File: src/rtl/config_menu_engine.sv
// config_menu_engine: keypad-driven settings menu. Edits bounded fields,
// auto-repeats held keys and renders values as decimal text over valid/ready.
//
// Ports:
//   clk_in, rst_n_in          clock, async active-low reset
//   key_state_in              raw key levels (1 = pressed)
//   menu_req_in               pulse: give the keypad to the menu
//   refresh_in                pulse: re-render every field
//   wr_ready_in               text buffer accepts a write
//   wr_valid_out/addr/data    registered text-buffer write port
//   ptr_index_out             selected row
//   active_processor_out      1 = processor owns the keypad
//   fields_out                packed current field values
//   busy_out                  converting or writing
module config_menu_engine #(
  parameter int NUM_FIELDS = 13,
  parameter int FIELD_W = 8,
  parameter int DIGITS = 3,
  parameter int KEY_W = 16,
  parameter int ADDR_W = 10,
  parameter int KEY_UP = 5,
  parameter int KEY_DOWN = 8,
  parameter int KEY_DEC = 4,
  parameter int KEY_INC = 6,
  parameter int KEY_EXIT = 0,
  parameter logic [NUM_FIELDS*FIELD_W-1:0] FIELD_MIN = '0,
  parameter logic [NUM_FIELDS*FIELD_W-1:0] FIELD_MAX = '1,
  parameter logic [NUM_FIELDS*FIELD_W-1:0] FIELD_RST = '0,
  parameter logic [NUM_FIELDS*ADDR_W-1:0] FIELD_ADDR = '0,
  parameter logic [NUM_FIELDS-1:0] WRAP_MASK = '1,
  parameter logic [7:0] CHAR_BASE = 8'd0,
  parameter logic [23:0] HOLD_CYCLES = 24'd8_000_000,
  parameter logic [23:0] REPEAT_CYCLES = 24'd2_000_000,
  localparam int PTR_W =
    (NUM_FIELDS > 1) ? $clog2(NUM_FIELDS) : 1
) (
  input  logic clk_in,
  input  logic rst_n_in,
  input  logic [KEY_W-1:0] key_state_in,
  input  logic menu_req_in,
  input  logic refresh_in,
  input  logic wr_ready_in,
  output logic wr_valid_out,
  output logic [ADDR_W-1:0] wr_addr_out,
  output logic [7:0] wr_data_out,
  output logic [PTR_W-1:0] ptr_index_out,
  output logic active_processor_out,
  output logic [NUM_FIELDS*FIELD_W-1:0] fields_out,
  output logic busy_out
);

  function automatic int dec_digits(int w);
    longint v;
    int n;
    v = (longint'(1) << w) - 1;
    n = 1;
    while (v >= 10) begin
      v = v / 10;
      n++;
    end
    return n;
  endfunction

  localparam int DD_MIN = dec_digits(FIELD_W);
  localparam int DD_N =
    (DD_MIN > DIGITS) ? DD_MIN : DIGITS;
  localparam int BCD_W = 4 * DD_N;
  localparam int CNT_W = $clog2(FIELD_W + 1);
  localparam int BEAT_W = $clog2(DIGITS + 1);
  localparam logic [PTR_W-1:0] LAST =
    PTR_W'(NUM_FIELDS - 1);

  localparam int K_UP = 0;
  localparam int K_DN = 1;
  localparam int K_EX = 2;
  localparam int K_DE = 3;
  localparam int K_IN = 4;
  localparam logic [4:0] RPT_MASK = 5'b11011;

  typedef enum logic [1:0] {
    S_IDLE,
    S_CONVERT,
    S_WRITE
  } state_e;

  function automatic logic [BCD_W+FIELD_W-1:0] dd_step(
    input logic [BCD_W-1:0] bcd,
    input logic [FIELD_W-1:0] bin
  );
    logic [BCD_W-1:0] b;
    b = bcd;
    for (int i = 0; i < DD_N; i++) begin
      if (b[4*i +: 4] >= 4'd5)
        b[4*i +: 4] = b[4*i +: 4] + 4'd3;
    end
    return {b, bin} << 1;
  endfunction

  function automatic logic [7:0] to_char(
    input logic [BCD_W-1:0] bcd,
    input int idx
  );
    logic [3:0] d;
    d = bcd[4*idx +: 4];
    return CHAR_BASE + {4'd0, d};
  endfunction

  state_e state_q, state_d;
  logic [4:0] key_w, sync_q, prev_q;
  logic [4:0] press, held, evt;
  logic [23:0] rcnt_q, rcnt_d, thr;
  logic rph_q, rph_d, fire;
  logic [FIELD_W-1:0] fld_q [NUM_FIELDS];
  logic [FIELD_W-1:0] fld_d [NUM_FIELDS];
  logic [PTR_W-1:0] ptr_q, ptr_d, cf_q, cf_d;
  logic act_q, act_d, rfsh_q, rfsh_d;
  logic [FIELD_W-1:0] bin_q, bin_d;
  logic [BCD_W-1:0] bcd_q, bcd_d;
  logic [CNT_W-1:0] cnt_q, cnt_d;
  logic [BEAT_W-1:0] beat_q, beat_d;
  logic vld_q, vld_d;
  logic [ADDR_W-1:0] addr_q, addr_d;
  logic [7:0] data_q, data_d;
  logic [FIELD_W-1:0] cur, mn, mx, nv;
  logic wrap;
  logic [BCD_W+FIELD_W-1:0] dd;
  logic unused_keys;

  assign unused_keys = ^key_state_in;
  assign key_w = {key_state_in[KEY_INC],
                  key_state_in[KEY_DEC],
                  key_state_in[KEY_EXIT],
                  key_state_in[KEY_DOWN],
                  key_state_in[KEY_UP]};

  assign press = sync_q & ~prev_q;
  assign held = sync_q & prev_q & RPT_MASK;
  assign thr = rph_q ? REPEAT_CYCLES : HOLD_CYCLES;
  assign fire = (|held) && (rcnt_q == thr - 24'd1);
  assign evt = press | (fire ? held : 5'd0);

  always_comb begin
    state_d = state_q;
    rcnt_d = rcnt_q;
    rph_d = rph_q;
    fld_d = fld_q;
    ptr_d = ptr_q;
    cf_d = cf_q;
    act_d = act_q;
    rfsh_d = rfsh_q;
    bin_d = bin_q;
    bcd_d = bcd_q;
    cnt_d = cnt_q;
    beat_d = beat_q;
    vld_d = vld_q;
    addr_d = addr_q;
    data_d = data_q;

    cur = fld_q[ptr_q];
    mn = FIELD_MIN[int'(ptr_q)*FIELD_W +: FIELD_W];
    mx = FIELD_MAX[int'(ptr_q)*FIELD_W +: FIELD_W];
    wrap = WRAP_MASK[ptr_q];
    if (evt[K_DE])
      nv = (cur <= mn) ? (wrap ? mx : cur)
                       : cur - FIELD_W'(1);
    else
      nv = (cur >= mx) ? (wrap ? mn : cur)
                       : cur + FIELD_W'(1);
    dd = dd_step(bcd_q, bin_q);

    // One shared hold counter; restarts whenever
    // no repeatable key is held.
    if (!(|held)) begin
      rcnt_d = '0;
      rph_d = 1'b0;
    end else if (fire) begin
      rcnt_d = '0;
      rph_d = 1'b1;
    end else begin
      rcnt_d = rcnt_q + 24'd1;
    end

    unique case (state_q)
      S_IDLE: begin
        if (!act_q && evt[K_UP]) begin
          ptr_d = (ptr_q == '0) ? LAST
                                : ptr_q - PTR_W'(1);
        end else if (!act_q && evt[K_DN]) begin
          ptr_d = (ptr_q == LAST) ? '0
                                  : ptr_q + PTR_W'(1);
        end else if (!act_q && evt[K_EX]) begin
          act_d = 1'b1;
        end else if (!act_q &&
                     (evt[K_DE] || evt[K_IN])) begin
          fld_d[ptr_q] = nv;
          bin_d = nv;
          bcd_d = '0;
          cnt_d = '0;
          cf_d = ptr_q;
          rfsh_d = 1'b0;
          state_d = S_CONVERT;
        end else if (refresh_in) begin
          bin_d = fld_q[0];
          bcd_d = '0;
          cnt_d = '0;
          cf_d = '0;
          rfsh_d = 1'b1;
          state_d = S_CONVERT;
        end
      end
      S_CONVERT: begin
        bcd_d = dd[BCD_W+FIELD_W-1:FIELD_W];
        bin_d = dd[FIELD_W-1:0];
        cnt_d = cnt_q + CNT_W'(1);
        if (cnt_q == CNT_W'(FIELD_W - 1)) begin
          state_d = S_WRITE;
          beat_d = '0;
          vld_d = 1'b1;
          addr_d =
            FIELD_ADDR[int'(cf_q)*ADDR_W +: ADDR_W];
          data_d = to_char(
            dd[BCD_W+FIELD_W-1:FIELD_W], DIGITS - 1);
        end
      end
      S_WRITE: begin
        if (vld_q && wr_ready_in) begin
          if (beat_q == BEAT_W'(DIGITS - 1)) begin
            vld_d = 1'b0;
            if (rfsh_q && cf_q != LAST) begin
              cf_d = cf_q + PTR_W'(1);
              bin_d = fld_q[cf_q + PTR_W'(1)];
              bcd_d = '0;
              cnt_d = '0;
              state_d = S_CONVERT;
            end else begin
              rfsh_d = 1'b0;
              state_d = S_IDLE;
            end
          end else begin
            beat_d = beat_q + BEAT_W'(1);
            addr_d = addr_q + ADDR_W'(1);
            data_d = to_char(
              bcd_q, DIGITS - 2 - int'(beat_q));
          end
        end
      end
      default: state_d = S_IDLE;
    endcase

    if (menu_req_in) act_d = 1'b0;
  end

  always_ff @(posedge clk_in or negedge rst_n_in) begin
    if (!rst_n_in) begin
      state_q <= S_IDLE;
      sync_q <= '0;
      prev_q <= '0;
      rcnt_q <= '0;
      rph_q <= 1'b0;
      for (int i = 0; i < NUM_FIELDS; i++)
        fld_q[i] <= FIELD_RST[i*FIELD_W +: FIELD_W];
      ptr_q <= '0;
      cf_q <= '0;
      act_q <= 1'b1;
      rfsh_q <= 1'b0;
      bin_q <= '0;
      bcd_q <= '0;
      cnt_q <= '0;
      beat_q <= '0;
      vld_q <= 1'b0;
      addr_q <= '0;
      data_q <= '0;
    end else begin
      state_q <= state_d;
      sync_q <= key_w;
      prev_q <= sync_q;
      rcnt_q <= rcnt_d;
      rph_q <= rph_d;
      fld_q <= fld_d;
      ptr_q <= ptr_d;
      cf_q <= cf_d;
      act_q <= act_d;
      rfsh_q <= rfsh_d;
      bin_q <= bin_d;
      bcd_q <= bcd_d;
      cnt_q <= cnt_d;
      beat_q <= beat_d;
      vld_q <= vld_d;
      addr_q <= addr_d;
      data_q <= data_d;
    end
  end

  assign wr_valid_out = vld_q;
  assign wr_addr_out = addr_q;
  assign wr_data_out = data_q;
  assign ptr_index_out = ptr_q;
  assign active_processor_out = act_q;
  assign busy_out = (state_q != S_IDLE);

  for (genvar g = 0; g < NUM_FIELDS; g++) begin : g_fo
    assign fields_out[g*FIELD_W +: FIELD_W] = fld_q[g];
  end

endmodule

File: config.mk
export PLATFORM = asap7
export DESIGN_NAME = config_menu_engine
export DESIGN_NICKNAME = d
export VERILOG_FILES = /design/src/rtl/config_menu_engine.sv
export SDC_FILE = /design/constraint.sdc
export NUM_CORES = 1
export LEC_CHECK = 0
export BUFFER_PORTS_ARGS = -buffer_cell BUFx2_ASAP7_75t_R
export CORE_ASPECT_RATIO = 2
export CORE_MARGIN = 2
export CORE_UTILIZATION = 49
export CORNER = TC
export CTS_CLUSTER_DIAMETER = 30
export CTS_CLUSTER_SIZE = 14
export DETAILED_ROUTE_END_ITERATION = 8
export PLACE_DENSITY = 0.7
export SETUP_SLACK_MARGIN = 40.0
export SLEW_MARGIN = 20
export SYNTH_ARGS = -nofsm -noshare
export SYNTH_HDL_FRONTEND = slang
export SYNTH_SLANG_ARGS = --single-unit
File: constraint.sdc
# times in ps, capacitances in fF
create_clock -name clk_in -period 630 [get_ports clk_in]
set_clock_uncertainty 15 [all_clocks]
set_input_delay 31.5 -clock clk_in [delete_from_list [all_inputs] [get_ports clk_in]]
set_output_delay 31.5 -clock clk_in [all_outputs]
set_load 1 [all_outputs]
File: asap7_excerpts/config.mk
# Some lines of asap7/config.mk
# The design's config.mk overrides what is set with ?=.
export DONT_USE_CELLS          = *x1p*_ASAP7* *xp*_ASAP7*
export DONT_USE_CELLS          += SDF* ICG*
export IO_PLACER_H             ?= M4
export IO_PLACER_V             ?= M5
export PLACE_DENSITY ?= 0.60
export MIN_ROUTING_LAYER       ?= M2
export MIN_CLK_ROUTING_LAYER   ?= M4
export MAX_ROUTING_LAYER       ?= M7
File: asap7_excerpts/tech.lef
# Some lines of asap7/lef/asap7_tech_1x_201209.lef
LAYER M1
  TYPE ROUTING ;
  DIRECTION VERTICAL ;
  PITCH 0.036 ;
  WIDTH 0.018 ;
END M1
LAYER M2
  TYPE ROUTING ;
  DIRECTION HORIZONTAL ;
  WIDTH 0.018 ;
  PITCH 0.045 0.036 ;
END M2
LAYER M3
  TYPE ROUTING ;
  DIRECTION VERTICAL ;
  PITCH 0.036 ;
  WIDTH 0.018 ;
END M3
LAYER M4
  TYPE ROUTING ;
  DIRECTION HORIZONTAL ;
  PITCH 0.048 ;
  WIDTH 0.024 ;
END M4
LAYER M5
  TYPE ROUTING ;
  DIRECTION VERTICAL ;
  PITCH 0.048 ;
  WIDTH 0.024 ;
END M5
LAYER M6
  TYPE ROUTING ;
  DIRECTION HORIZONTAL ;
  PITCH 0.064 ;
  WIDTH 0.032 ;
END M6
LAYER M7
  TYPE ROUTING ;
  DIRECTION VERTICAL ;
  PITCH 0.064 ;
  WIDTH 0.032 ;
  TYPE ROUTING ;
  DIRECTION VERTICAL ;
END M7
# Some lines of asap7/lef/asap7sc7p5t_28_R_1x_220121a.lef
SITE asap7sc7p5t
  CLASS CORE ;
  SIZE 0.054 BY 0.270 ;
END asap7sc7p5t
File: asap7_excerpts/setRC.tcl
# Some lines of asap7/setRC.tcl
# kohm/um and fF/um, for estimates until the routed wires are extracted.
set_layer_rc -layer M2 -resistance 4.62311E-02 -capacitance 1.84542E-01
set_layer_rc -layer M3 -resistance 3.63251E-02 -capacitance 1.53955E-01
set_layer_rc -layer M4 -resistance 2.03083E-02 -capacitance 1.89434E-01
set_layer_rc -layer M5 -resistance 1.93005E-02 -capacitance 1.71593E-01
set_layer_rc -layer M6 -resistance 1.18619E-02 -capacitance 1.76146E-01
set_layer_rc -layer M7 -resistance 1.25311E-02 -capacitance 1.47030E-01
set_wire_rc -signal -resistance 3.23151E-02 -capacitance 1.73323E-01
set_wire_rc -clock -resistance 5.13971E-02 -capacitance 1.44549E-01
File: asap7_excerpts/cells.lib
/* Excerpt of the cell library that the flow read, with its values unchanged. Cells: for some kinds
   of gate, the type with the most total area after synthesis of the first run. It also covers part
   of the worst setup path after synthesis of the first run. Delay tables are given for some arcs of
   that path, cut to the rows and columns near its slews and loads. Where several tables fit an
   arc's edges, the slowest sets its delay; tables that set no delay on this path are left out.
   Further tables are examples, with their first few index points only. Units and nominal
   conditions, the same in each file, are given once. Other cells, attributes and tables are
   omitted. */
/* asap7/lib/NLDM/asap7sc7p5t_OA_RVT_TT_nldm_211120.lib.gz */
library (asap7sc7p5t_OA_RVT_TT_nldm_211120) {
  delay_model : table_lookup;
  capacitive_load_unit (1,ff);
  leakage_power_unit : "1pW";
  time_unit : "1ps";
  voltage_unit : "1V";
  nom_temperature : 25;
  nom_voltage : 0.7;
  operating_conditions (PVT_0P7V_25C) {
    process : 1;
    temperature : 25;
    voltage : 0.7;
  }
  cell (OA21x2_ASAP7_75t_R) {
    area : 0.10206;
    leakage_power () {
      value : 177.822;
    }
    pin (Y) {
      direction : output;
      function : "(A1 * B) + (A2 * B)";
      max_capacitance : 92.16;
    }
    pin (A1) {
      direction : input;
      capacitance : 0.554684;
    }
    pin (A2) {
      direction : input;
      capacitance : 0.584891;
    }
    pin (B) {
      direction : input;
      capacitance : 0.572654;
    }
  }
}
/* asap7/lib/NLDM/asap7sc7p5t_SEQ_RVT_TT_nldm_220123.lib */
library (asap7sc7p5t_SEQ_RVT_TT_nldm_220123) {
  lu_table_template (delay_template_7x7) {
    variable_1 : input_net_transition;
    variable_2 : total_output_net_capacitance;
  }
  power_lut_template (passive_power_template_7x1) {
    variable_1 : input_transition_time;
  }
  cell (DFFASRHQNx1_ASAP7_75t_R) {
    area : 0.37908;
    leakage_power () {
      value : 288.555;
    }
    pin (QN) {
      direction : output;
      function : "IQN";
      max_capacitance : 46.08;
      timing () {
        related_pin : "CLK";
        timing_sense : non_unate;
        timing_type : rising_edge;
        cell_fall (delay_template_7x7) {
          index_1 ("5, 10");
          index_2 ("1.44, 2.88, 5.76");
          values ( \
            "58.133, 67.2161, 80.6453", \
            "59.8579, 68.9454, 82.3745" \
          );
        }
      }
    }
    pin (CLK) {
      direction : input;
      capacitance : 0.462899;
      internal_power () {
        when : "(!D * !RESETN * !SETN * !QN)";
        rise_power (passive_power_template_7x1) {
          index_1 ("5, 10, 20");
          values ( \
            "0.267014, 0.264108, 0.259228" \
          );
        }
      }
    }
    pin (D) {
      direction : input;
      capacitance : 0.561679;
    }
    pin (RESETN) {
      direction : input;
      capacitance : 0.73979;
    }
    pin (SETN) {
      direction : input;
      capacitance : 1.07945;
    }
    ff (IQN,IQNN) {
      clear : "!SETN";
      clocked_on : "CLK";
      next_state : "!D";
      preset : "!RESETN";
    }
  }
}
/* asap7/lib/NLDM/asap7sc7p5t_SIMPLE_RVT_TT_nldm_211120.lib.gz */
library (asap7sc7p5t_SIMPLE_RVT_TT_nldm_211120) {
  lu_table_template (delay_template_7x7_x1) {
    variable_1 : input_net_transition;
    variable_2 : total_output_net_capacitance;
  }
  power_lut_template (power_template_7x7_x1) {
    variable_1 : input_transition_time;
    variable_2 : total_output_net_capacitance;
  }
  cell (AND2x4_ASAP7_75t_R) {
    area : 0.1458;
    pin (Y) {
      direction : output;
      function : "(A * B)";
      max_capacitance : 184.32;
      timing () {
        related_pin : "B";
        timing_sense : positive_unate;
        timing_type : combinational;
        cell_rise (delay_template_7x7_x1) {
          index_1 ("10, 20, 40");
          index_2 ("2.88, 5.76");
          values ( \
            "20.1789, 23.7591", \
            "23.3771, 26.9482", \
            "28.2726, 31.9331" \
          );
        }
      }
    }
    pin (A) {
      direction : input;
      capacitance : 1.02282;
    }
    pin (B) {
      direction : input;
      capacitance : 0.986417;
    }
  }
  cell (NAND2x1_ASAP7_75t_R) {
    area : 0.08748;
    leakage_power () {
      value : 91.2355;
    }
    pin (Y) {
      direction : output;
      function : "(!A) + (!B)";
      max_capacitance : 46.08;
      internal_power () {
        related_pin : "B";
        rise_power (power_template_7x7_x1) {
          index_1 ("5, 10");
          index_2 ("0.72, 1.44, 2.88");
          values ( \
            "0.193895, 0.201608, 0.207855", \
            "0.186267, 0.19231, 0.1993" \
          );
        }
      }
    }
    pin (A) {
      direction : input;
      capacitance : 0.990183;
    }
    pin (B) {
      direction : input;
      capacitance : 0.990331;
    }
  }
  cell (OR3x1_ASAP7_75t_R) {
    area : 0.08748;
    pin (Y) {
      direction : output;
      function : "(A) + (B) + (C)";
      max_capacitance : 46.08;
      timing () {
        related_pin : "C";
        timing_sense : positive_unate;
        timing_type : combinational;
        cell_fall (delay_template_7x7_x1) {
          index_1 ("20, 40");
          index_2 ("1.44, 2.88, 5.76");
          values ( \
            "34.7543, 40.6799, 50.9759", \
            "38.4776, 44.4442, 54.7112" \
          );
        }
      }
    }
    pin (A) {
      direction : input;
      capacitance : 0.591509;
    }
    pin (B) {
      direction : input;
      capacitance : 0.553062;
    }
    pin (C) {
      direction : input;
      capacitance : 0.553348;
    }
  }
  cell (OR5x1_ASAP7_75t_R) {
    area : 0.11664;
    pin (Y) {
      direction : output;
      function : "(A) + (B) + (C) + (D) + (E)";
      max_capacitance : 46.08;
      timing () {
        related_pin : "C";
        timing_sense : positive_unate;
        timing_type : combinational;
        cell_fall (delay_template_7x7_x1) {
          index_1 ("10, 20, 40, 80");
          index_2 ("2.88, 5.76, 11.52");
          values ( \
            "55.9246, 67.7961, 88.3239", \
            "57.9767, 69.8347, 90.3825", \
            "61.8386, 73.7033, 94.2386", \
            "68.5777, 80.5696, 101.269" \
          );
        }
      }
      timing () {
        related_pin : "E";
        timing_sense : positive_unate;
        timing_type : combinational;
        cell_fall (delay_template_7x7_x1) {
          index_1 ("20, 40, 80");
          index_2 ("2.88, 5.76");
          values ( \
            "60.2208, 72.0801", \
            "63.4548, 75.3126", \
            "68.4875, 80.4544" \
          );
        }
      }
    }
    pin (A) {
      direction : input;
      capacitance : 0.516661;
    }
    pin (B) {
      direction : input;
      capacitance : 0.469667;
    }
    pin (C) {
      direction : input;
      capacitance : 0.468006;
    }
    pin (D) {
      direction : input;
      capacitance : 0.468636;
    }
    pin (E) {
      direction : input;
      capacitance : 0.505944;
    }
  }
  cell (XOR2x2_ASAP7_75t_R) {
    area : 0.16038;
    pin (Y) {
      direction : output;
      function : "(A * !B) + (!A * B)";
      max_capacitance : 92.16;
      timing () {
        related_pin : "B";
        timing_sense : negative_unate;
        timing_type : combinational;
        when : "A";
        cell_rise (delay_template_7x7_x1) {
          index_1 ("5, 10, 20");
          index_2 ("1.44, 2.88");
          values ( \
            "32.5345, 36.3248", \
            "34.2749, 38.0655", \
            "37.7394, 41.5295" \
          );
        }
      }
    }
    pin (A) {
      direction : input;
      capacitance : 0.920837;
    }
    pin (B) {
      direction : input;
      capacitance : 0.972031;
    }
  }
}
Use of the excerpt's cells after synthesis of the first run

Cells by type:

| cell type        | number | area of all instances (sq um) |
|---|---|---|
| DFFASRHQNx1      | 192    | 72.783 |
| NAND2x1          | 136    | 11.897 |
| OA21x2           | 111    | 11.329 |
| OR3x1            | 60     | 5.249 |
| XOR2x2           | 11     | 1.764 |
| OR5x1            | 7      | 0.816 |
| AND2x4           | 1      | 0.146 |
| other types (30) | 831    | 73.629 |
| all cells        | 1,349  | 177.614 |

Slew, load and delay along the worst setup path after synthesis of the first run

No wires, ideal clock.

Path kind: flip-flop to flip-flop
Launch clock arrival: 0.0 ps

Arcs:

| cell type   | pins      | edges        | slew at the input (ps) | output load (fF) | arc delay (ps) |
|---|---|---|---|---|---|
| DFFASRHQNx1 | CLK to QN | rise to fall | 0.0                    | 3.57             | 68.7 |
| OR5x1       | E to Y    | fall to fall | 42.5                   | 3.64             | 66.9 |
| OR5x1       | C to Y    | fall to fall | 36.5                   | 3.11             | 62.1 |
| OR5x1       | E to Y    | fall to fall | 33.1                   | 3.01             | 62.9 |
| OR3x1       | C to Y    | fall to fall | 32.5                   | 2.60             | 41.9 |
| OR3x1       | C to Y    | fall to fall | 25.0                   | 3.96             | 45.5 |
| OR3x1       | C to Y    | fall to fall | 33.3                   | 3.01             | 43.7 |
| OR3x1       | C to Y    | fall to fall | 27.3                   | 1.50             | 36.4 |
| XOR2x2      | B to Y    | fall to rise | 17.9                   | 0.99             | 35.8 |
| AND2x4      | B to Y    | rise to rise | 10.8                   | 0.56             | 17.6 |

Arrival time: 481.4 ps
Data required time: 596.5 ps
Slack: 115.1 ps

==> out/qor.yml, run 1 <==
rsz0062_at_grt: "no"
cts_tree: "built"
htree_num_levels: 4
place.gp.congestion: 0.713
antenna_cells: 0
synthTopCellsByArea: "DFFASRHQNx1 41%, NAND2x1 6.7%, OA21x2 6.4%"
cp-start-kind: "flip-flop"
critical_path_class: "reg2reg"
relSlewSlack_pct: 20.9
synth_seq_cells: 192
pin_count: 150
utilization_pct: 58.3
yosysSeqAreaShare_pct: 41.0
drive_gt1_share_pct: 31.1
wl_m4_um: 588
grt_util_all_layers_pct: 11.8
slew_violations: 0
synthToLayoutAreaGrowth_pct: 17.5
yosysWarnings: 1
p_leak_nw: 160
synthCells: 1349
setup_tns_ps: 0
drt_pass1_iterations: 4
hpwlAfterDp_mm: 4.13
setup_viol: 0
hold_viol: 0
fmax_ghz: 1.81
fin_total_pwr_w: 0.00219
stdcell_count: 1878
crit_arrival_ps: 599
maxCapViolCount: 0
path_clk_slew_ps: 16
grt_pass1_vias: 13053
preCtsSetupSlack_ps: 87.5
hold_class: "in2async"
power.density_mw_per_mm2: 10500
yosysMostFrequentCell: "DFFASRHQNx1"
synth.top_cell.area_share_pct: 41.0
nNetsFinal: 1688
die_y_um: 30.9
synth_cell_types: 37
wl_m3_mm: 2.98
syn-cell-area_um2: 178
clock_sinks: 192
vias_per_cell: 7.72
status: "completed"
grt_max_degree: 82
grt-ovfl-total: 0
grt_first_pass_wirelength_mm: 7.81
initial_utilization_pct: 49.6
synth_ff_type: "DFFASRHQNx1"
numCtsBuffers: 17
fin_crit_sh_pct: 87.9
io_buffers: 134
rows: 99
worst_slack_ps: 76.4
yosys-top-cells-count: "192 x DFFASRHQNx1, 165 x INVx1, 136 x NAND2x1, 125 x AO21x1, 111 x OA21x2"
ir_worst_vdd_v: 0.00416
die_area_um2: 540
clockBufferDepth: 2
worstMarginPinSlew_ps: 253
clk_latency_ps: 85
clockRootBuffer: "BUFx8"
min_period_ps: 554
vias: 14507
core_um2: 358
wl_m2_mm: 1.50
dr.first_iter.drc_count: 463
cp.required_ps: 676
die_x_um: 17.5
ant_nets: 0
postRouteWirelength_mm: 5.37
wl_per_cell_um: 2.86
cp_max_fo: 13
synth_top_area_cell: "DFFASRHQNx1"
drc_errors: 0
dpl.cell_count: 1812
setup.worst_path.end_class: "flip-flop"
syn_area_per_cell_um2: 0.132
async_flop_share_pct: 100
==> worst max-delay path: stages (launching register included) <==
cell and delay, ps:
DFFASRHQNx1 76, OR5x1 71, OR4x1 43, AO21x1 28
OAI21x1 38, AO22x1 42, BUFx3 36, AND2x2 40
AND4x1 78, AND2x2 37, AO21x1 16
==> logic make-up after synthesis <==
family	count (synthesis)	synth area share [%]
compound gates	436	27.0
xor+xnor	18	1.63
buf+inv	254	7.73
flops	192	41.0
other cells	2	0.0493
simple gates	447	22.6
==> flip-flops by register name (all words and copies together), names as in the netlist <==
register / flops
cnt_q: 4
active_processor_out: 1
rcnt_q: 24
ptr_index_out: 4
cf_q: 4
wr_data_out: 4
rfsh_q: 1
wr_addr_out: 10
beat_q: 2
sync_q: 5
wr_valid_out: 1
rph_q: 1
bcd_q: 12
bin_q: 8
prev_q: 5
fields_out: 104
state_q: 2
==> final timing paths <==
| path | start | to | slack, ps | cells past startpoint |
|---|---|---|---|---|
| max in group asynchronous | rst_n_in | rph_q | 499 | 5 |
| worst min register to register | sync_q[4] | prev_q[4] | 37 | 1 |
| worst max-delay path | rcnt_q[0] | fields_out[68] | 76 | 10 |
| worst max register to register | rcnt_q[0] | fields_out[68] | 76 | 10 |
| min in group clk_in | key_state_in[4] | sync_q[3] | 3 | 5 |
| worst min-delay path | rst_n_in | fields_out[35] | 2 | 5 |
==> power breakdown <==
| group | internal, W | switching (W) |
|---|---|---|
| clock | 0.000205 | 0.000180 |
| combinational | 0.000532 | 0.000698 |
| sequential | 0.000444 | 0.000130 |
==> cell usage in the layout, fill, tap and decap left out, types with 13 or more instances in the layout <==
| cell | n |
|---|---|
| AND2x2 | 80 |
| AND3x1 | 54 |
| AND4x1 | 14 |
| AO21x1 | 125 |
| AO221x1 | 17 |
| AO32x1 | 27 |
| AOI21x1 | 32 |
| BUFx16f | 16 |
| BUFx2 | 166 |
| BUFx3 | 20 |
| DFFASRHQNx1 | 192 |
| INVx1 | 165 |
| NAND2x1 | 136 |
| NOR2x1 | 46 |
| OA211x2 | 55 |
| OA21x2 | 111 |
| OAI21x1 | 26 |
| OAI22x1 | 13 |
| OR2x2 | 23 |
| OR3x1 | 60 |
| OR4x1 | 18 |
| TIEHIx1 | 192 |
==> through the flow <==
step	area [µm²]	hold slack (ps)
floorplan	186	-10.2
global placement	198	21.9
detailed placement	198	22.1
CTS	209	0.00324
global route	209	1.83
finish	209	2.12
==> final cells by class <==
class                   instances  area [µm²]
fillers                      2023         149
clock buffers                  18        5.51
well taps                     198        5.77
repair buffers                194        15.0
inverters                     165        7.22
clock inverters                14        2.74
multi-input cells             901        91.0
flip-flops and latches        192        72.8
tie cells                     196        8.57
==> repair_timing <==
item                      CTS  global route
setup buffers               0             0
hold buffers               34             0
hold endpoints to repair   74             0
==> metal layers <==
layer / vias up / global-route usage, % / share of wire [%]
M1: 5089 / - / -
M2: 8091 / 21.5 / 28
M3: 1116 / 27.4 / 55
M4: 191 / 3.39 / 11
M5: 11 / 4.28 / 5.0
M6: 9 / 0 / 0.093
M7: - / 0.502 / 0.52
Power figures use the tool's default switching activity.
==> run 2: changes to the inputs <==
--- a/config.mk
+++ b/config.mk
@@ -5,9 +5,10 @@
 export SDC_FILE = /design/constraint.sdc
 export NUM_CORES = 1
 export LEC_CHECK = 0
+export ABC_AREA = 1
 export BUFFER_PORTS_ARGS = -buffer_cell BUFx2_ASAP7_75t_R
 export CORE_ASPECT_RATIO = 2
-export CORE_MARGIN = 2
+export CORE_MARGIN = 1
 export CORE_UTILIZATION = 49
 export CORNER = TC
 export CTS_CLUSTER_DIAMETER = 30
==> out/qor.yml, run 2 <==
hold_viol: 0  # unchanged
post-cts-setup-buffers: 0  # unchanged
slew_violations: 0  # unchanged
synth_seq_cells: 192  # unchanged
grt_max_degree: 111  # +35%
drive_gt1_share_pct: 22.4  # -8.6 points
pin_count: 150  # unchanged
worstMarginPinSlew_ps: 249  # -4.69 ps
vias: 14327  # -1.2%
hp-start: "key_state_in[4]"
fin_crit_sh_pct: 88.6  # +0.72 points
clock_sinks: 192  # unchanged
grt_first_pass_wirelength_mm: 7.27  # -7.0%
cts_hold_buffers: 33  # -2.9%
r2r-start: "ptr_index_out[0]"
reg2reg_slack_ps: 72  # -5 ps
dpl.cell_count: 1960  # +8.2%
vias_per_cell: 7.07  # -8.5%
grt_pass1_vias: 12563  # -3.8%
hold_class: "in2reg"
wl_per_cell_um: 2.40  # -16%
numCtsBuffers: 17  # unchanged
cp_max_fo: 28  # +15
clockBufferDepth: 2  # unchanged
die_area_um2: 487  # -9.8%
p_leak_nw: 171  # +6.6%
synthToLayoutAreaGrowth_pct: 15.1
syn-cell-area_um2: 195  # +9.9%
clk_latency_ps: 83  # -2 ps
yosysSeqAreaShare_pct: 37.3  # -3.7 points
synth_top_area_cell: "DFFASRHQNx1"
drc_errors: 0  # unchanged
cp-start-kind: "flip-flop"
largest_reg_flops: 104  # unchanged
synth_cell_types: 40  # +8.1%
wl_m4_um: 586  # -0.34%
drt_pass1_iterations: 4  # unchanged
stdcell_count: 2026  # +7.9%
postRouteWirelength_mm: 4.86  # -9.5%
setup.worst_path.end_class: "flip-flop"
clockRootBuffer: "BUFx8"
min_period_ps: 558  # +4.56 ps
core_um2: 394  # +10%
ant_nets: 0  # unchanged
io_buffers: 134  # unchanged
wl_m3_mm: 2.45  # -18%
setup_viol: 0  # unchanged
synthCells: 1469  # +8.9%
critical_path_class: "reg2reg"
rsz0062_at_grt: "no"
path_clk_slew_ps: 16  # about the same
grt_util_all_layers_pct: 12.0  # +0.16 points
antenna_cells: 0  # unchanged
synthTopCellsByArea: "DFFASRHQNx1 37%, OAI21x1 9.5%, NAND2x1 8.6%"
hold_depth: 5
initial_utilization_pct: 49.5  # -0.094 points
async_flop_share_pct: 100  # unchanged
yosysMostFrequentCell: "INVx1"
min_to: "sync_q[3]"
ir_worst_vdd_v: 0.00388  # -6.7%
synth.top_cell.area_share_pct: 37.3  # -3.7 points
die_y_um: 30.2  # -2.3%
place.gp.congestion: 0.636  # -11%
hpwlAfterDp_mm: 3.68  # -11%
dr.first_iter.drc_count: 279  # -40%
wl_m2_mm: 1.71  # +14%
yosys-top-cells-count: "222 x INVx1, 193 x NAND2x1, 192 x DFFASRHQNx1, 159 x OAI21x1, 142 x NOR2x1"
synth_ff_type: "DFFASRHQNx1"
cp.required_ps: 673  # -3 ps
fmax_ghz: 1.79  # -0.82%
fin_total_pwr_w: 0.00215  # -1.8%
rr_endpoint: "fields_out[69]"
setup_tns_ps: 0  # unchanged
status: "completed"
r2r_cells: 14  # +4
htree_num_levels: 4  # unchanged
yosysWarnings: 1  # unchanged
cts_tree: "built"
grt-ovfl-total: 0  # unchanged
power.density_mw_per_mm2: 9570  # -8.9%
maxCapViolCount: 0  # unchanged
rows: 104  # +5.1%
utilization_pct: 57.0  # -1.3 points
syn_area_per_cell_um2: 0.133  # +0.94%
crit_arrival_ps: 601  # +2 ps
startpoint: "ptr_index_out[0]"
relSlewSlack_pct: 22.3  # +1.5 points
nNetsFinal: 1826  # +8.2%
final_common_cell: "INVx1"
die_x_um: 16.1  # -7.7%
layout_common_cells: "222 x INVx1, 193 x NAND2x1, 192 x DFFASRHQNx1, 192 x TIEHIx1, 165 x BUFx2"
[run 2: cell count changes in the layout (fill, tap and decap cells not counted), sizes merged, moves of 47 or more]
cell,delta
OAI21,+133
NOR2,+114
NAND2,+98
OA21,-72
INV,+70
OR3,-47
[run 2: cell type report]
type,count,area [µm²]
fill,2212,170
multi-input combinational,971,103
sequential,192,72.8
timing repair buffer,191,15.1
inverter,236,10.7
tie,196,8.57
clock buffer,21,6.12
tap,208,6.07
clock inverter,11,1.91
[run 2: layer usage]
metal	track usage (%)	share of wire (%)	vias up
M7	0	0	-
M6	0	0	0
M5	2.51	2.3	0
M4	3.44	12	84
M3	24.6	50	918
M2	27.8	35	8088
M1	-	-	5237
[run 2: how the worst max path moves through the flow]
stage | endpoint | cells after the start
finish | fields_out[69] | 14
global placement | fields_out[93] | 14
CTS | fields_out[30] | 14
global route | fields_out[30] | 14
floorplan | cnt_q[2] | 16
detailed placement | fields_out[93] | 14
[run 2: metrics by stage]
step           cell area [µm²]  setup WS, ps  hold WS, ps
2_1_floorplan              204           188        -10.2
3_3_place_gp               214          87.6         22.0
3_5_place_dp               214          84.3         22.0
4_1_cts                    224          83.2         1.20
5_1_grt                    225          60.9         1.80
6_report                   225          71.9         4.35
[run 2: cell families (layout without fill, tap and decap cells)]
family / Yosys count / count (layout) / share of synthesized area (%)
AOI/OAI and AO/OA: 443 / 443 / 25.9
xor gates and xnor gates: 14 / 14 / 1.15
buffers and inverters: 304 / 459 / 9.73
DFF: 192 / 192 / 37.3
other: 2 / 196 / 0.0448
and+or+nand+nor: 514 / 514 / 25.9
[run 2: report_power, final]
part           total, W  switching, W  leakage [nW]  internal [W]
combinational   0.00124      0.000803           130      0.000437
sequential     0.000524      0.000110          29.1      0.000414
clock          0.000385      0.000166          11.3      0.000218
total           0.00215       0.00108           171       0.00107
[run 2: worst max-delay path: stages, from the launching register on]
cell and delay, ps:
DFFASRHQNx1 83, BUFx3 68, NOR2x1 37, BUFx3 39, AOI21x1 19, OAI21x1 15, NOR2x1 17, NOR2x1 18
NAND2x2 22, NOR3x1 29, NAND2x1 19, NAND2x1 16, XOR2x2 83, NAND2x2 18, OAI21x1 10
==> run 3: changes to the inputs <==
--- a/config.mk
+++ b/config.mk
@@ -7,7 +7,6 @@
 export LEC_CHECK = 0
 export ABC_AREA = 1
 export BUFFER_PORTS_ARGS = -buffer_cell BUFx2_ASAP7_75t_R
-export CORE_ASPECT_RATIO = 2
 export CORE_MARGIN = 1
 export CORE_UTILIZATION = 49
 export CORNER = TC
==> out/qor.yml, run 3 (synthesis gave the netlist of run 2 again) <==
status: "completed"
power.density_mw_per_mm2: 9220  # -3.6%
slowest_stage: "DFFASRHQNx1"
core_um2: 393  # -0.38%
power_frac_clock_pct: 13.6  # -4.3 points
synthToLayoutAreaGrowth_pct: 12.3
wl_m2_mm: 1.77  # +3.6%
clockRootBuffer: "BUFx4"
post-cts-setup-buffers: 0  # unchanged
numCtsBuffers: 17  # unchanged
power.share.sequential_pct: 25.4  # +1.0 points
grt_max_degree: 70  # -37%
slew_violations: 0  # unchanged
drive_gt1_share_pct: 22.4  # unchanged
p_leak_nw: 165  # -3.3%
drc_errors: 0  # unchanged
wl_m3_mm: 2.40  # -2.0%
top_layer_used: "M6"
largest_reg_flops: 104  # unchanged
seq_area_um2: 72.8  # unchanged
htree_num_levels: 4  # unchanged
postRouteWirelength_mm: 4.90  # +0.89%
clk_latency_ps: 92  # +8 ps
path_clk_slew_ps: 18  # +2 ps
p_int_w: 0.000969  # -9.4%
hold_viol: 0  # unchanged
cts_hold_buffers: 37  # +12%
vias_per_cell: 7.46  # +5.5%
rsz0062_at_grt: "no"
initial_utilization_pct: 49.7  # +0.19 points
die_area_um2: 482  # -0.99%
io_buffers: 134  # unchanged
setup.worst_path.end_class: "flip-flop"
die_x_um: 22.0  # +36%
min_period_ps: 572  # +14.2 ps
utilization_pct: 55.8  # -1.1 points
hold_class: "in2reg"
vias: 14655  # +2.3%
p_sw_share_pct: 52.1  # +1.8 points
cp-start-kind: "flip-flop"
hpwlAfterDp_mm: 3.73  # +1.2%
crit_buf_inv: 1  # -1
pin_count: 150  # unchanged
layout_common_cells: "222 x INVx1, 193 x NAND2x1, 192 x DFFASRHQNx1, 192 x TIEHIx1, 172 x BUFx2"
ant_nets: 0  # unchanged
nFillCells: 2144  # -3.1%
cts_tree: "built"
power_frac_comb_pct: 61.0  # +3.3 points
fin_crit_sh_pct: 90.9  # +2.3 points
setup_tns_ps: 0  # unchanged
die_y_um: 22.0  # -27%
grt-ovfl-total: 0  # unchanged
antenna_cells: 0  # unchanged
wl_m4_um: 616  # +5.1%
crit_arrival_ps: 625  # +24 ps
fmax_ghz: 1.75  # -2.5%
cp.required_ps: 682  # +10 ps
ir_worst_vdd_v: 0.00424  # +9.3%
maxCapViolCount: 0  # unchanged
timing.critical_path.mode_cell: "NAND2x1"
relSlewSlack_pct: 44.5  # +22 points
worstMarginPinSlew_ps: 178  # -70.9 ps
grt_pass1_vias: 12782  # +1.7%
setup_viol: 0  # unchanged
cp_top_family: "simple AND/OR/NAND/NOR gates"
cp_max_fo: 23  # -18%
grt_first_pass_wirelength_mm: 7.36  # +1.3%
drt_pass1_iterations: 4  # unchanged
final_common_cell: "INVx1"
place.gp.congestion: 0.623  # -2.0%
worstPathCellList: "INVx3 -> NOR2x1 -> NAND2x1 -> NAND3x1 -> NOR2x1 -> NOR2x1 -> NAND2x2 -> NOR3x1 -> NAND2x1 -> NAND2x1 -> XOR2x2 -> NAND2x1 -> OAI21x1"
rows: 73  # -30%
grt_util_all_layers_pct: 12.4  # +0.40 points
critPathMaxStageDelay_ps: 93  # +10 ps
clockBufferDepth: 2  # unchanged
critical_path_class: "reg2reg"
reg2reg_slack_ps: 58  # -14 ps
clock_sinks: 192  # unchanged
p_switching_w: 0.00105  # -2.4%
wl_per_cell_um: 2.50  # +4.1%
fin_total_pwr_w: 0.00202  # -5.9%
multi_input_area_um2: 103  # unchanged
nNetsFinal: 1827  # +0.055%
dr.first_iter.drc_count: 272  # -2.5%
-- run 3: path summary, 6_finish.rpt --
path / startpoint / to / depth (start not counted)
worst max register to register: ptr_index_out[1] / fields_out[93] / 13
worst max-delay path: ptr_index_out[1] / fields_out[93] / 13
max in group asynchronous: rst_n_in / active_processor_out / 6
min in group asynchronous: rst_n_in / wr_addr_out[9] / 6
worst min register to register: sync_q[2] / prev_q[2] / 1
worst min-delay path: key_state_in[4] / sync_q[3] / 6
-- run 3: metal layers --
layer / GRT usage [%] / up-vias
M7: 0 / -
M6: 0 / 0
M5: 2.43 / 2
M4: 3.26 / 126
M3: 24.8 / 1059
M2: 30.0 / 8230
M1: - / 5238
-- run 3: final cells by class --
cell class | instances | share of cell area [%]
Multi-Input combinational cell | 971 | 47.1
Sequential cell | 192 | 33.2
Timing Repair Buffer | 192 | 6.64
Inverter | 236 | 4.88
Tie cell | 196 | 3.91
Tap cell | 146 | 1.94
Clock buffer | 21 | 1.76
Clock inverter | 10 | 0.539
-- run 3: metrics by stage --
stage | area, µm² | hold slack (ps) | setup slack, ps | instances
after global placement | 211 | 21.9 | 77.3 | 1895
after CTS | 219 | 0.888 | 67.3 | 1963
after detailed placement | 211 | 22.0 | 69.7 | 1895
after global routing | 219 | 6.23 | 45.2 | 1964
final | 219 | 10.8 | 57.6 | 1964
after floorplan | 204 | -10.2 | 188 | 1663
-- run 3: power groups by stage --
stage          combinational (W)  sequential, W  clock, W
2_1_floorplan            0.00103       0.000503         0
3_5_place_dp             0.00122       0.000521         0
3_3_place_gp             0.00121       0.000519         0
4_1_cts                  0.00122       0.000514  0.000277
6_report                 0.00123       0.000514  0.000274
5_1_grt                  0.00128       0.000521  0.000287
-- run 3: tightest hold or removal path, cell delays in order --
cell,delay (ps)
BUFx2,15
BUFx2,17
BUFx2,17
BUFx2,17
BUFx2,17
BUFx2,17
